File: config.mk
export PLATFORM = asap7
export DESIGN_NAME = iterative_normalizer
export DESIGN_NICKNAME = d
export VERILOG_FILES = /design/src/rtl/iterative_normalizer_pkg.sv /design/src/rtl/iterative_normalizer_normalize_stage.sv /design/src/rtl/iterative_normalizer.sv
export SDC_FILE = /design/constraint.sdc
export NUM_CORES = 1
export LEC_CHECK = 0
export ABC_AREA = 1
export BUFFER_PORTS_ARGS = -buffer_cell BUFx2_ASAP7_75t_R
export CORE_ASPECT_RATIO = 1.4
export CORE_UTILIZATION = 61
export CORNER = TC
export DETAILED_ROUTE_END_ITERATION = 8
export GPL_TIMING_DRIVEN = 0
export PLACE_DENSITY = 0.85
export SLEW_MARGIN = 20
export SYNTH_ARGS = -nofsm -noshare
export SYNTH_HDL_FRONTEND = slang
export SYNTH_SLANG_ARGS = --single-unit
File: constraint.sdc
# times in ps, capacitances in fF
create_clock -name Clock -period 675 [get_ports Clock]
set_input_delay 33.75 -clock Clock [delete_from_list [all_inputs] [get_ports Clock]]
set_output_delay 33.75 -clock Clock [all_outputs]
set_load 1 [all_outputs]
File: src/rtl/iterative_normalizer_pkg.sv
// Shared types for the iterative normalizer.
// FSM encoding and default datapath width.
package iterative_normalizer_pkg;

  localparam int DEFAULT_N = 32;

  typedef enum logic [1:0] {
    IDLE   = 2'd0,
    SEARCH = 2'd1,
    DONE   = 2'd2
  } state_t;

endpackage

File: src/rtl/iterative_normalizer_normalize_stage.sv
// One binary-search step: test the top 2^k bits
// and shift them out when they are all zero.
module normalize_stage
  import iterative_normalizer_pkg::*;
#(
  parameter int N = DEFAULT_N,
  parameter int W = $clog2(N)
) (
  input  logic [N-1:0] data,
  input  logic [W-1:0] k,
  output logic [N-1:0] shifted,
  output logic         hit
);

  logic [W:0] step;
  logic [W:0] tail;

  assign step    = (W+1)'(1) << k;
  assign tail    = (W+1)'(N) - step;
  assign hit     = (data >> tail) == '0;
  assign shifted = hit ? (data << step) : data;

endmodule

File: src/rtl/iterative_normalizer.sv
// Multi-cycle leading-zero normalizer: W search
// steps share one normalize_stage.
module iterative_normalizer
  import iterative_normalizer_pkg::*;
#(
  parameter int N = DEFAULT_N,
  parameter int W = $clog2(N)
) (
  input  logic         Clock,
  input  logic         Reset_n,
  input  logic         In_Valid,
  output logic         In_Ready,
  input  logic [N-1:0] Input,
  output logic         Out_Valid,
  input  logic         Out_Ready,
  output logic [N-1:0] Result,
  output logic [W-1:0] Shift_Count,
  output logic         Zero
);

  state_t state;
  state_t state_nxt;

  logic [N-1:0] work;
  logic [N-1:0] stage_out;
  logic [W-1:0] cnt;
  logic [W-1:0] cnt_nxt;
  logic [W-1:0] k;
  logic         hit;
  logic         load;
  logic         last;

  assign In_Ready = (state == IDLE) ||
                    ((state == DONE) && Out_Ready);
  assign load     = In_Valid && In_Ready;
  assign last     = (k == '0);

  normalize_stage #(
    .N(N),
    .W(W)
  ) u_stage (
    .data   (work),
    .k      (k),
    .shifted(stage_out),
    .hit    (hit)
  );

  always_comb begin
    cnt_nxt    = cnt;
    cnt_nxt[k] = hit;
  end

  always_ff @(posedge Clock or negedge Reset_n) begin
    if (!Reset_n) begin
      state <= IDLE;
    end else begin
      state <= state_nxt;
    end
  end

  always_comb begin
    state_nxt = state;
    unique case (state)
      IDLE: begin
        if (In_Valid) state_nxt = SEARCH;
      end
      SEARCH: begin
        if (last) state_nxt = DONE;
      end
      DONE: begin
        if (Out_Ready) begin
          state_nxt = In_Valid ? SEARCH : IDLE;
        end
      end
      default: state_nxt = IDLE;
    endcase
  end

  // Outputs are captured on the final step and
  // then held untouched until the consumer takes them.
  always_ff @(posedge Clock or negedge Reset_n) begin
    if (!Reset_n) begin
      work        <= '0;
      cnt         <= '0;
      k           <= '0;
      Out_Valid   <= 1'b0;
      Result      <= '0;
      Shift_Count <= '0;
      Zero        <= 1'b0;
    end else if (load) begin
      work      <= Input;
      cnt       <= '0;
      k         <= W'(W-1);
      Out_Valid <= 1'b0;
    end else if (state == SEARCH) begin
      work <= stage_out;
      cnt  <= cnt_nxt;
      k    <= k - 1'b1;
      if (last) begin
        Out_Valid   <= 1'b1;
        Result      <= stage_out;
        Shift_Count <= cnt_nxt;
        Zero        <= (stage_out == '0);
      end
    end else if ((state == DONE) && Out_Ready) begin
      Out_Valid <= 1'b0;
    end
  end

endmodule

==> reports/results.txt, run 1 <==
Slew headroom - 63.1%
drt first pass iters - 6
xor/xnor cell area share of the yosys netlist - 0%
maximum fanout along the worst path - 10
Via density - 7.50
M2 WL - 810 um
Slew Limit Fails - 0
clock skew - 5.70 ps
setup violators final - 0
Total Wirelength - 2850 um
unrepaired setup endpoints after global routing - no
final weighted congestion in routability-driven placement - 0.698
Syn Area/Cell - 0.118 um^2
Yosys top cell by area - DFFASRHQNx1
critical path type - reg2reg
share of cells above drive strength 1 - 20.3%
grt total ovfl - 0
vias in the first global route - 8309
die width - 13.2 um
Mapped Area - 108 um^2
fillcell total - 958
Worst-Margin Slew - 118 ps
largest family of logic cells by synthesized area - simple AND/OR/NAND/NOR gates
I/O pins - 76
sequential share of the synthesized area - 29.2%
hpwl dp - 2250 um
Max clock buf depth - 2
Setup TNS Final - 0 ps
post_cts resized - 0
area occupied by multi-input gates - 65.5 um^2
die area - 235 um^2
prevailing post-synth register cell - DFFASRHQNx1
post-CTS setup buffer count - 0
CTS tree - done
Startpoint Class - register
Max Freq - 1710 MHz
synth unique cells - 33
Via Count - 9179
M4 routed WL - 390 um
Area Growth Syn to Fin - 15.2%
GRT Total Usage - 14.5%
clk root buf - BUFx4
status - completed
initial core utilization - 62.7%
Hold Buf Count CTS - 11
Final min period - 586 ps
top cell type's share of synthesized area - 29.2%
CP Capture Type - register
Compound-Gate Fraction of Synth Area - 27.2%
PortBufs - 75
number of H-tree levels - 3
worst skew pair latency - 67 ps
Placement Rows - 57
Synth warnings - 1
top cells by area, synth - DFFASRHQNx1 29%, NOR2x1 11%, NAND2x1 10%
Simple-Gate Fraction of Synth Area - 33.5%
Register Area - 31.5 um^2
Adder-Cell Fraction of Synth Area - 0%
remaining antenna violation count after routing - 0
DRT iter0 DRCs - 211
#FFs+latches synth - 83
clock sink total - 83
Hold Path Class - in2reg
count leader, synth - INVx1
max-cap violation count - 0
Num CTS Buffers - 9
die height - 17.7 um
first-pass GRT wire length - 4290 um
CORE AREA - 172 um^2
diode count - 0
Synth top cells by count - 141 x INVx1, 133 x NOR2x1, 128 x NAND2x1
Nets - 1141
Worst EP arrival - 647 ps
synthesized instance count - 914
r2r setup slk - 89 ps
Worst-path clk slew - 29 ps
largest net degree at the start of global routing - 38
fraction of registers with async set/reset - 100%
M3 wire len - 1520 um
number of remaining DRC errors - 0
final count of hold timing violations - 0
Final Cycle Share - 86.8%
worst path required time - 737 ps
WL/cell - 2.33 um
[cells in the final DEF (no fill, tap or decap), types with 5 or more instances in the layout]
| master | netlist | layout |
|---|---|---|
| AO21x1 | 79 | 79 |
| INVx1 | 141 | 141 |
| NAND2x2 | 5 | 5 |
| AOI21x1 | 31 | 31 |
| OR3x1 | 7 | 7 |
| AND3x1 | 42 | 42 |
| BUFx4 | 0 | 9 |
| TIEHIx1 | 1 | 83 |
| NAND2x1 | 128 | 128 |
| OA21x2 | 21 | 21 |
| AOI22x1 | 13 | 13 |
| AND2x2 | 17 | 17 |
| NOR3x1 | 18 | 18 |
| OAI21x1 | 40 | 40 |
| BUFx2 | 41 | 137 |
| DFFASRHQNx1 | 83 | 83 |
| BUFx3 | 8 | 9 |
| AO32x1 | 16 | 16 |
| AO22x1 | 5 | 5 |
| NAND3x1 | 19 | 19 |
| NOR2x1 | 133 | 133 |
| AO221x1 | 34 | 34 |
[registers in the layout, indices dropped and copies added (netlist names)]
name / cells
Shift_Count: 5
k: 5
Zero: 1
Out_Valid: 1
Result: 32
cnt: 5
state: 2
work: 32
[kinds of logic (layout without fill, tap and decap cells)]
logic type / Yosys count / after routing
AO/OA/AOI/OAI: 255 / 255
buffers and inverters: 199 / 313
AND/OR/NAND/NOR: 376 / 376
flip-flops: 83 / 83
other: 1 / 83
[metal layers]
metal,GRT usage (%),vias up,part of all wire [%]
M1,-,3325,-
M2,29.6,4822,28
M3,32.6,893,53
M4,3.51,135,14
M5,4.12,2,4.2
M6,0.0534,2,0
M7,0.286,-,0.21
[final cells by class]
| class | count | area share, % |
|---|---|---|
| plain buffers | 55 | 3.63 |
| clock buffers | 10 | 0.798 |
| clock inverters | 6 | 0.646 |
| inverters | 144 | 5.14 |
| multi-input cells | 631 | 52.7 |
| flip-flops and latches | 83 | 25.3 |
| well taps | 114 | 2.68 |
| tie cells | 83 | 2.92 |
| repair buffers | 98 | 6.16 |
[path summary, 6_finish.rpt]
path / startpoint / to / cells past startpoint
max in group asynchronous: Reset_n / work[10] / 4
min in group asynchronous: Reset_n / Shift_Count[2] / 4
worst min-delay path: Input[8] / work[8] / 3
worst max register to register: k[2] / Zero / 16
worst max-delay path: k[2] / Zero / 16
worst min register to register: cnt[0] / cnt[0] / 2
[through the flow]
stage | area, um^2 | std cells | setup slack (ps) | utilization (%) | hold WS, ps
final | 124 | 1224 | 89.2 | 72.2 | 2.56
after global routing | 124 | 1224 | 75.9 | 72.2 | 0.128
after CTS | 123 | 1214 | 98.8 | 71.8 | 0.0832
after detailed placement | 121 | 1187 | 105 | 70.3 | 41.7
after global placement | 120 | 1185 | 110 | 69.9 | 62.3
after floorplan | 111 | 996 | 176 | - | 12.6
[critical path, stage by stage (launching register included)]
cell and delay (ps):
DFFASRHQNx1 84, NAND2x2 50, NOR2x2 37, BUFx4f 39
NOR2x1 24, NAND2x1 17, NAND2x2 27, NOR3x1 21
AOI21x1 19, NOR3x1 17, AOI21x1 55, BUFx3 49
NOR2x1 25, OAI21x1 23, NOR3x1 25, NAND3x1 32
OAI21x1 14
Power of run 1 is not shown: default switching activity piles up to over one toggle a cycle in this logic, so the estimate is an artifact.
==> run 2: changes to the inputs <==
CORE_MARGIN = 1.5   (was default)
==> run 2 against run 1 <==
Net effect: maximum frequency is 0.64% lower; non-clock buffer count is 5 higher; critical path depth is 1 higher; hold slack better by 1.3 ps; design area is 0.45% higher; final cell count is 0.41% higher; clock-buffer cell count stayed put; register-to-register slack worse by 4 ps; via count is 0.53% lower; critical endpoint unchanged.
==> reports/results.txt, run 2 (synthesis gave the netlist of run 1 again) <==
hpwl dp - 2280 um
number of H-tree levels - 3
Total Wirelength - 2900 um
Placement Rows - 57
Worst-path clk slew - 30 ps
crit path cell chain - NAND2x2, INVx5, NAND2x2, OAI21x1, NAND3x1, NOR2x1, AOI21x1, NOR2x1, NOR2x1, OAI21x1, AOI21x1, BUFx3, NOR2x1, OAI21x1, NOR3x1, NAND3x1, OAI21x1
biggest registers after layout - Result x32, work x32
status - completed
final count of hold timing violations - 0
final weighted congestion in routability-driven placement - 0.697
unrepaired setup endpoints after global routing - no
largest net degree at the start of global routing - 34
die width - 14.2 um
worst skew pair latency - 68 ps
Buf/Inv on CP - 2
number of remaining DRC errors - 0
CP Capture Type - register
PortBufs - 75
Worst EP arrival - 651 ps
drt first pass iters - 4
Num CTS Buffers - 9
Slew headroom - 62.3%
Final min period - 590 ps
Via density - 7.43
critical path type - reg2reg
Final Cycle Share - 87.3%
clk root buf - BUFx4
I/O pins - 76
M3 wire len - 1530 um
maximum fanout along the worst path - 10
post-CTS setup buffer count - 0
diode count - 0
setup violators final - 0
CTS tree - done
initial core utilization - 62.7%
WL/cell - 2.36 um
die height - 18.7 um
first-pass GRT wire length - 4330 um
share of cells above drive strength 1 - 20.6%
grt total ovfl - 0
post_cts resized - 0
M4 routed WL - 383 um
Via Count - 9130
most common cell after layout, fill and taps aside - BUFx2
M2 WL - 834 um
Worst-Margin Slew - 121 ps
die area - 267 um^2
Hold Path Class - in2reg
max-cap violation count - 0
Area Growth Syn to Fin - 15.7%
Startpoint Class - register
Slowest Stage Delay on Critical Path - 85 ps
Nets - 1146
vias in the first global route - 8217
Max Freq - 1700 MHz
GRT Total Usage - 13.1%
worst path required time - 736 ps
remaining antenna violation count after routing - 0
Max clock buf depth - 2
clock skew - 6.28 ps
delay-heaviest family, CP - simple AND/OR/NAND/NOR gates
slowest cell on the critical path - DFFASRHQNx1
Setup TNS Final - 0 ps
CORE AREA - 172 um^2
Slew Limit Fails - 0
DRT iter0 DRCs - 253
clock sink total - 83
most frequent cells in the layout - 142 x BUFx2, 141 x INVx1, 133 x NOR2x1, 128 x NAND2x1
==> run 2: changes by cell type in the layout (fill, tap and decap cells not counted), sizes merged <==
cell     previous run  this run
CKINVDC             1         2
INV               149       148
BUF               163       168
==> run 2: metal layers <==
| layer | part of all wire, % | vias up | GRT usage [%] |
|---|---|---|---|
| M7 | 0 | - | 0 |
| M6 | 0 | 0 | 0 |
| M5 | 5.0 | 0 | 3.60 |
| M4 | 13 | 129 | 3.09 |
| M3 | 53 | 890 | 29.4 |
| M2 | 29 | 4776 | 27.2 |
| M1 | - | 3335 | - |
==> run 2: final timing paths <==
check | start | endpoint | slack (ps) | cells past startpoint
min in group asynchronous | Reset_n | Shift_Count[2] | 9 | 4
worst max-delay path | k[2] | Zero | 85 | 17
worst min register to register | cnt[0] | cnt[0] | 67 | 2
max in group asynchronous | Reset_n | work[10] | 611 | 4
worst max register to register | k[2] | Zero | 85 | 17
worst min-delay path | Input[28] | work[28] | 4 | 3
==> run 2: stage by stage <==
stage | utilization, % | hold slack [ps] | setup WS, ps | instance area, um^2 | std cells
4_1_cts | 72.1 | 0.428 | 97.2 | 124 | 1218
6_report | 72.5 | 3.84 | 85.4 | 125 | 1229
3_3_place_gp | 69.9 | 62.3 | 107 | 120 | 1185
2_1_floorplan | - | 12.6 | 176 | 111 | 996
3_5_place_dp | 70.3 | 43.8 | 104 | 121 | 1187
5_1_grt | 72.5 | 1.44 | 76.6 | 125 | 1229
==> run 2: layout make-up <==
class / count / area [um^2]
Buffer: 55 / 4.51
Clock buffer: 10 / 0.991
Clock inverter: 6 / 0.991
Fill cell: 952 / 47.3
Inverter: 144 / 6.39
Multi-Input combinational cell: 631 / 65.5
Sequential cell: 83 / 31.5
Tap cell: 114 / 3.32
Tie cell: 83 / 3.63
Timing Repair Buffer: 103 / 8.02
==> run 2: repair_timing <==
action,4_1_cts,5_1_grt
hold buffers,15,11
endpoints found under the setup margin,0,0
hold endpoints to repair,33,11
==> run 2: worst reg2reg max path: cells and delay by family, from the launching register on <==
family | cells | stage delay (ps)
flops | 1 | 85
simple gates | 9 | 261
buf+inv | 2 | 87
compound gates | 6 | 152
Power of run 2 is left out for the same reason.
